<file path="src/rtl/servo_pwm_driver.sv">
// Four-channel servo PWM driver with edge-detected command intake and frame-aligned width updates.
// Optional status outputs (last_servo, cmd_count) are enabled by defining SERVO_STATUS_EN.
module servo_pwm_driver #(
    parameter int CLK_PER_FRAME = 1000000,
    parameter int MIN_PULSE     = 50000,
    parameter int STEP          = 196
) (
    input  logic       clk,
    input  logic       reset,
    input  logic [9:0] instruction,
    input  logic       instruction_ready,
    output logic       cmd_ack,
    output logic [3:0] pwm
`ifdef SERVO_STATUS_EN
    ,
    output logic [1:0] last_servo,
    output logic [7:0] cmd_count
`endif
);

    localparam int CW = $clog2(CLK_PER_FRAME);
    localparam logic [CW-1:0] LAST = CW'(CLK_PER_FRAME - 1);
    localparam logic [31:0] MIN_W = 32'(MIN_PULSE);
    localparam logic [31:0] STEP_W = 32'(STEP);

    typedef enum logic [1:0] {
        IDLE  = 2'd0,
        LATCH = 2'd1,
        ACK   = 2'd2
    } state_t;

    state_t state;
    state_t next_state;

    logic          rdy_q;
    logic          new_cmd;
    logic [9:0]    instr_reg;
    logic [CW-1:0] frame_cnt;
    logic          wrap;
    logic          latch_we;
    logic [7:0]    pending [4];
    logic [7:0]    active  [4];
    logic [3:0]    dirty;
    logic [31:0]   width   [4];

    assign new_cmd  = instruction_ready & ~rdy_q;
    assign wrap     = (frame_cnt == LAST);
    assign latch_we = (state == LATCH);

    always_ff @(posedge clk) begin
        if (reset) begin
            state <= IDLE;
        end else begin
            state <= next_state;
        end
    end

    always_comb begin
        next_state = IDLE;
        case (state)
            IDLE:    next_state = new_cmd ? LATCH : IDLE;
            LATCH:   next_state = ACK;
            ACK:     next_state = IDLE;
            default: next_state = IDLE;
        endcase
    end

    always_comb begin
        cmd_ack = (state == ACK);
    end

    // rdy_q starts high so a level held through reset is not a fresh command
    always_ff @(posedge clk) begin
        if (reset) begin
            rdy_q     <= 1'b1;
            instr_reg <= '0;
        end else begin
            rdy_q <= instruction_ready;
            if (state == IDLE && new_cmd) begin
                instr_reg <= instruction;
            end
        end
    end

    always_ff @(posedge clk) begin
        if (reset) begin
            frame_cnt <= '0;
        end else if (wrap) begin
            frame_cnt <= '0;
        end else begin
            frame_cnt <= frame_cnt + CW'(1);
        end
    end

    // A LATCH write landing on the wrap cycle keeps dirty set for the next frame
    always_ff @(posedge clk) begin
        if (reset) begin
            dirty <= '0;
            for (int i = 0; i < 4; i++) begin
                pending[i] <= 8'd128;
                active[i]  <= 8'd128;
            end
        end else begin
            for (int i = 0; i < 4; i++) begin
                if (wrap && dirty[i]) begin
                    active[i] <= pending[i];
                    dirty[i]  <= 1'b0;
                end
                if (latch_we && instr_reg[9:8] == 2'(i)) begin
                    pending[i] <= instr_reg[7:0];
                    dirty[i]   <= 1'b1;
                end
            end
        end
    end

    always_comb begin
        for (int i = 0; i < 4; i++) begin
            width[i] = MIN_W + 32'(active[i]) * STEP_W;
        end
    end

    always_ff @(posedge clk) begin
        if (reset) begin
            pwm <= '0;
        end else begin
            for (int i = 0; i < 4; i++) begin
                pwm[i] <= (32'(frame_cnt) < width[i]);
            end
        end
    end

`ifdef SERVO_STATUS_EN
    always_ff @(posedge clk) begin
        if (reset) begin
            last_servo <= '0;
            cmd_count  <= '0;
        end else begin
            if (state == LATCH) begin
                last_servo <= instr_reg[9:8];
            end
            if (state == ACK) begin
                cmd_count <= cmd_count + 8'd1;
            end
        end
    end
`endif

endmodule

</file>
<file path="config.mk">
export PLATFORM = ihp-sg13g2
export DESIGN_NAME = servo_pwm_driver
export DESIGN_NICKNAME = d
export VERILOG_FILES = /design/src/rtl/servo_pwm_driver.sv
export SDC_FILE = /design/constraint.sdc
export NUM_CORES = 1
export LEC_CHECK = 0
export ABC_CLOCK_PERIOD_IN_PS = 3400
export BUFFER_PORTS_ARGS = -buffer_cell sg13g2_buf_1
export CORE_ASPECT_RATIO = 0.7
export CORE_MARGIN = 20
export CORE_UTILIZATION = 60
export DETAILED_ROUTE_END_ITERATION = 8
export PLACE_DENSITY = 0.74
export SLEW_MARGIN = 5
export SYNTH_ARGS = -nofsm -noshare
export SYNTH_HDL_FRONTEND = slang
export SYNTH_SLANG_ARGS = --single-unit
</file>
<file path="constraint.sdc">
create_clock -name clk -period 3.4 [get_ports clk]
set_clock_uncertainty 0.2 [all_clocks]
set_input_delay 0 -clock clk [delete_from_list [all_inputs] [get_ports clk]]
set_output_delay 0 -clock clk [all_outputs]
set_load 0.1 [all_outputs]
</file>
==> impl_metrics.py, run 1 <==
metrics = {
    "sta": {
        "setup_violations": 0,
        "tightest_slew_ns": 0.427,
        "post-route-period-util_pct": 89.4,
        "slew_viol_final": 0,
        "fmax_ghz": 0.329,
        "setup_tns_ns": 0,
        "min_period_ns": 3.04,
        "drv_fanout": 1,
        "rsz0062_at_grt": "no",
        "hold_viol": 0,
        "slew_headroom_pct": 83.0,
    },
    "power_and_ir_drop": {
        "clkPwrFrac_pct": 38.4,
        "p_sw_uw": 436,
        "pwr-share-comb_pct": 2.6,
        "seq_power_share_pct": 59.0,
        "power.density_nw_per_um2": 148,
        "cellLeakagePower_nw": 600,
        "irDropWorstVdd_mv": 5.92,
        "p_sw_share_pct": 15.3,
        "p_int_mw": 2.40,
    },
    "yosys": {
        "synthDominantCellAreaShare_pct": 29.8,
        "synth-seq-cells": 105,
        "yosys_warnings": 1,
        "synth_most_common_cell": "nand2_1",
        "ys.flop_type": "dfrbpq_1",
        "ys_seq_area_share_pct": 29.8,
        "syn_area_um2": 17300,
        "syn_avg_cell_area_um2": 12.4,
        "synth_top_cell_by_area": "dfrbpq_1",
        "synth_common_cells": "191 x nand2_1, 141 x a21oi_1, 113 x nor2_1",
        "syn-instance-count": 1398,
        "synth_area_leaders": "dfrbpq_1 30%, nand2_1 8.0%, a21oi_1 7.4%",
        "synth_cell_types": 36,
    },
    "run_status": {
        "status": "complete, but fails checks",
        "violations": "fanout limit",
    },
    "final_layout": {
        "reg_top3": "active x32, pending x32, frame_cnt x20",
        "finalNetCount": 1576,
        "final_util_pct": 69.8,
        "layout-drive-gt1-share_pct": 1.91,
        "area_delta_synth_final_pct": 11.4,
        "n_antenna_cell": 0,
    },
    "critical_path": {
        "worst-path-buf-inv": 2,
        "r2r_slack_ns": 0.36,
        "crit_chain": "buf_1, buf_1, xnor2_1, mux2_1, a221oi_1, a21oi_2, and3_1, nor3_2, or3_1, a221oi_1, o21ai_1, nand3_1, o21ai_1, a21oi_2, o21ai_1, and4_1",
        "cp_top_family": "compound AO/OA/AOI/OAI gates",
        "crit_required_ns": 3.38,
        "r2r_cells": 16,
        "cp_slowest_stage_delay_ns": 0.24,
        "slowest_stage": "xnor2_1",
        "reg2reg_from": "active[2][2]",
        "crit_top_cell": "o21ai_1",
        "worstReg2RegEnd": "pwm[2]",
        "startpoint_type": "flop",
        "crit_type": "flop to flop",
        "cp.arrival_ns": 3.02,
        "critical_path.max_fanout": 8,
        "worstSetupEndpointType": "flop",
    },
    "global_route": {
        "antenna_found_initial": 0,
        "gr-max-usage-layer": "Metal2",
        "grt_use_metal2_pct": 26.5,
        "metal3_usage_pct": 18.5,
        "grt_pass1_wl_um": 60100,
        "first_global_vias": 9870,
        "grt-ovfl-total": 0,
        "grt.total_usage_pct": 11.1,
        "grt_max_degree": 17,
        "metal4_usage_pct": 0.157,
    },
    "worst_hold_path": {
        "hold_path_depth": 3,
        "min_delay_worst_endpoint": "state[0]",
        "min_from": "reset",
        "hold_path_class": "input pin to flop",
    },
    "clock_tree": {
        "cts_sinks": 105,
        "clock_path_buffers": 2,
        "root_buffer": "buf_8",
        "clkSlewWorstSetupHoldPaths_ns": 0.03,
        "cts_tree": "done",
        "numCtsBuffers": 17,
        "htree_levels": 4,
        "clk_latency_ns": 0.30,
    },
    "die": {
        "coreArea_um2": 27600,
        "rows": 36,
        "initial_core_util_pct": 62.6,
        "dieHeight_um": 182,
        "fp.dieW_um": 243,
        "io_pins": 18,
        "die_area_um2": 44200,
        "nWellTaps": 0,
    },
    "detailed_routing": {
        "avgRoutedWirePerCell_um": 23.4,
        "routed_wl_um": 36700,
        "post_drt_via_cell_ratio": 6.36,
        "vias": 9978,
        "drc": 0,
        "ant_nets": 0,
        "drt_first_pass_iters": 5,
        "first_iter_violations": 564,
    },
    "place": {
        "port_buffers": 17,
        "dp_hpwl_um": 27800,
        "place_congestion": 0.478,
    },
    "flow_run": {
        "max-cap-violations": 0,
    },
}
layout make-up:
class                      instances  area [µm²]
inverter                          85         463
tie                              105         762
timing repair buffer             158        1420
sequential                       105        5140
multi-input combinational       1091       10700
fill                            1433        8330
clock inverter                     7        38.1
clock buffer                      17         749
cell usage in the layout, fill, tap and decap left out, types with 12 or more instances in the layout:
cell | netlist | routed
inv_1 | 85 | 92
nand2_1 | 191 | 191
nand3_1 | 57 | 57
and3_1 | 12 | 12
a22oi_1 | 68 | 68
a221oi_1 | 40 | 40
buf_16 | 1 | 16
and2_1 | 40 | 40
or2_1 | 22 | 22
buf_1 | 84 | 126
xor2_1 | 31 | 31
a21o_1 | 28 | 28
nand2b_1 | 35 | 35
a21oi_1 | 141 | 141
xnor2_1 | 60 | 60
tiehi | 1 | 105
nor3_1 | 35 | 35
dfrbpq_1 | 105 | 105
nor2_1 | 113 | 113
o21ai_1 | 106 | 106
nand4_1 | 18 | 18
dlygate4sd3_1 | 0 | 30
nor2b_1 | 35 | 35
worst max path at each step:
| stage | from | to | slack (ns) | depth (start not counted) |
|---|---|---|---|---|
| final | active[2][2] | pwm[2] | 0.36 | 16 |
| after global routing | active[2][2] | pwm[2] | 0.16 | 16 |
| after CTS | active[2][2] | pwm[2] | 0.41 | 16 |
| after detailed placement | active[2][2] | pwm[2] | 0.44 | 16 |
| after global placement | active[2][7] | pwm[2] | 0.55 | 17 |
| after floorplan | active[2][2] | pwm[2] | 0.88 | 16 |
worst min-delay path, stage by stage:
cell and delay (ns):
dlygate4sd3_1 0.34, buf_1 0.13, nor2_1 0.06
kinds of logic after synthesis:
| group | synth area share, % |
|---|---|
| AO/OA/AOI/OAI | 23.1 |
| other | 0.0420 |
| multiplexers | 1.05 |
| AND/OR/NAND/NOR | 29.9 |
| flip-flops | 29.8 |
| XOR/XNOR | 7.65 |
| buffers and inverters | 8.44 |
layer usage:
| metal | vias up | wire length [µm] |
|---|---|---|
| Metal1 | 5111 | - |
| Metal2 | 4573 | 18200 |
| Metal3 | 290 | 16900 |
| Metal4 | 4 | 1520 |
| Metal5 | - | 52 |
what timing repair did:
| action | 4_1_cts | 5_1_grt |
|---|---|---|
| endpoints found under the hold margin | 14 | 0 |
| setup buffers | 0 | 0 |
| endpoints found under the setup margin | 0 | 0 |
| hold buffers | 30 | 0 |
| resized for setup | 0 | 0 |
through the flow:
step           total power, mW  setup slack (ns)  cell area [µm²]  hold slack, ns  cells
6_report                  2.84             0.360            19200          0.0721   1568
5_1_grt                   2.91             0.164            19200          0.0600   1568
4_1_cts                   2.84             0.414            19200          0.0576   1568
3_5_place_dp              1.75             0.438            18000         -0.0273   1514
3_3_place_gp              1.74             0.550            18000         -0.0303   1514
2_1_floorplan             1.73             0.880            18000         -0.0948   1502
power groups by stage:
stage	registers [mW]	logic (mW)	clock network (mW)
floorplan	1.70	0.0332	0
global placement	1.69	0.0525	0
detailed placement	1.69	0.0531	0
CTS	1.68	0.0687	1.10
global route	1.68	0.0821	1.15
finish	1.68	0.0743	1.09
Power figures use the tool's default switching activity.
==> run 2: changes to the inputs <==
Settings changed: PLACE_DENSITY 0.74 to 0.83.
==> run 2 against run 1 <==
The run still ends with fanout limit unresolved; die area unchanged; maximum frequency shrank 1.4%; core utilization down 0.36 points; routed wire length rose by 3.2%; power is 0.28% lower; cell area down 0.51%; critical path type unchanged; largest cell class unchanged.
==> impl_metrics.py, run 2 (same netlist as run 1, synthesis figures left out) <==
metrics = {
    "sta": {
        "hold_viol": 0,
        "rsz0062_at_grt": "no",
        "slew_headroom_pct": 83.1,
        "slew_viol_final": 0,
        "min_period_ns": 3.08,
        "tightest_slew_ns": 0.423,
        "drv_fanout": 1,
        "fmax_ghz": 0.324,
        "post-route-period-util_pct": 90.7,
        "holdWs_ns": 0.0480,
        "setup_violations": 0,
        "setup_tns_ns": 0,
    },
    "detailed_routing": {
        "drt_first_pass_iters": 4,
        "drc": 0,
        "ant_nets": 0,
        "routed_wl_um": 37800,
        "post_drt_via_cell_ratio": 6.61,
        "vias": 10300,
        "avgRoutedWirePerCell_um": 24.2,
        "first_iter_violations": 895,
    },
    "worst_hold_path": {
        "hold_path_depth": 3,
        "hold_path_class": "input pin to flop",
        "min_delay_worst_endpoint": "rdy_q",
        "min_from": "instruction_ready",
    },
    "global_route": {
        "grt.total_usage_pct": 11.4,
        "first_global_vias": 9842,
        "antenna_found_initial": 0,
        "grt-ovfl-total": 0,
        "grt_pass1_wl_um": 61600,
        "grt_max_degree": 17,
    },
    "critical_path": {
        "r2r_slack_ns": 0.32,
        "r2r_cells": 16,
        "reg2reg_from": "active[2][1]",
        "crit_type": "flop to flop",
        "startpoint_type": "flop",
        "worstReg2RegEnd": "pwm[2]",
        "cp.arrival_ns": 3.06,
        "worstSetupEndpointType": "flop",
        "critical_path.max_fanout": 8,
        "crit_required_ns": 3.38,
    },
    "clock_tree": {
        "clkSlewWorstSetupHoldPaths_ns": 0.03,
        "root_buffer": "buf_8",
        "numCtsBuffers": 17,
        "cts_tree": "done",
        "htree_levels": 4,
        "clk_latency_ns": 0.30,
        "clock_path_buffers": 2,
        "cts_resized": 0,
        "cts_sinks": 105,
    },
    "die": {
        "initial_core_util_pct": 62.6,
        "die_area_um2": 44200,
        "fp.dieW_um": 243,
        "rows": 36,
        "nWellTaps": 0,
        "coreArea_um2": 27600,
        "dieHeight_um": 182,
        "io_pins": 18,
    },
    "final_layout": {
        "n_antenna_cell": 0,
        "mostFrequentLayoutCell": "nand2_1",
        "finalNetCount": 1569,
        "area_delta_synth_final_pct": 10.8,
        "regArea_um2": 5140,
        "layout-drive-gt1-share_pct": 1.86,
        "final_cell_mix": "191 x nand2_1, 141 x a21oi_1, 125 x buf_1",
        "final.fill_count": 1346,
        "reg_top3": "active x32, pending x32, frame_cnt x20",
        "multi_input_area_um2": 10700,
    },
    "place": {
        "dp_hpwl_um": 27700,
        "port_buffers": 17,
        "place_congestion": 0.505,
    },
    "power_and_ir_drop": {
        "p_sw_share_pct": 15.2,
        "cellLeakagePower_nw": 625,
        "p_sw_uw": 430,
        "clkPwrFrac_pct": 38.2,
        "p_int_mw": 2.40,
        "seq_power_share_pct": 59.2,
        "pwr-share-comb_pct": 2.6,
        "irDropWorstVdd_mv": 7.58,
        "power.density_nw_per_um2": 148,
    },
    "flow_run": {
        "max-cap-violations": 0,
    },
    "run_status": {
        "violations": "fanout limit",
        "status": "complete, but fails checks",
    },
}
[run 2: area by class of cell]
| type | instances | share of cell area, % |
|---|---|---|
| flip-flops and latches | 105 | 26.9 |
| clock inverters | 7 | 0.199 |
| tie cells | 105 | 3.98 |
| clock buffers | 17 | 3.92 |
| inverters | 85 | 2.42 |
| multi-input cells | 1091 | 55.7 |
| repair buffers | 151 | 6.92 |
[run 2: timing repair]
item / 4_1_cts / 5_1_grt
setup buffers: 0 / 0
hold endpoints to repair: 18 / 0
hold buffers: 25 / 0
[run 2: metal layers]
| metal | routed length (µm) | track usage, % | part of all wire [%] | vias up |
|---|---|---|---|---|
| Metal2 | 18900 | 28.3 | 50 | 4726 |
| Metal3 | 16700 | 18.1 | 44 | 486 |
| Metal5 | 29 | 0 | 0.077 | - |
| Metal1 | - | - | - | 5107 |
| Metal4 | 2250 | 0.274 | 5.9 | 6 |
[run 2: worst max-delay path by stage]
stage,startpoint,end,slack (ns),cells past startpoint
2_1_floorplan,active[2][2],pwm[2],0.88,16
3_3_place_gp,active[2][1],pwm[2],0.60,17
3_5_place_dp,active[2][2],pwm[2],0.43,16
4_1_cts,active[2][1],pwm[2],0.40,16
5_1_grt,active[2][1],pwm[2],0.07,16
6_report,active[2][1],pwm[2],0.32,16
[run 2: worst max-delay path, stage by stage, from the launching register on]
cell and delay [ns]:
dfrbpq_1 0.23, buf_1 0.16, buf_1 0.15, buf_1 0.17, a22oi_1 0.16, a21oi_1 0.18, or3_1 0.15, and3_1 0.24
nor3_2 0.08, o21ai_1 0.19, a221oi_1 0.13, o21ai_1 0.23, nand3_1 0.19, o21ai_1 0.16, a21oi_2 0.09, o21ai_1 0.09
and4_1 0.17
[run 2: per-stage QoR]
stage	cell area [µm²]	total power, mW	worst slack (ns)	instances	utilization [%]
2_1_floorplan	18000	1.73	0.880	1502	-
3_3_place_gp	17900	1.74	0.604	1512	65.1
3_5_place_dp	17900	1.75	0.435	1512	65.1
4_1_cts	19100	2.83	0.403	1561	69.4
5_1_grt	19100	2.89	0.0652	1561	69.4
6_report	19100	2.83	0.317	1561	69.4
[run 2: power by group through the flow]
stage / Sequential (mW) / Combinational, mW / Clock, mW
after floorplan: 1.70 / 0.0332 / 0
after global placement: 1.69 / 0.0526 / 0
after detailed placement: 1.69 / 0.0536 / 0
after CTS: 1.68 / 0.0668 / 1.09
after global routing: 1.68 / 0.0809 / 1.13
final: 1.68 / 0.0737 / 1.08
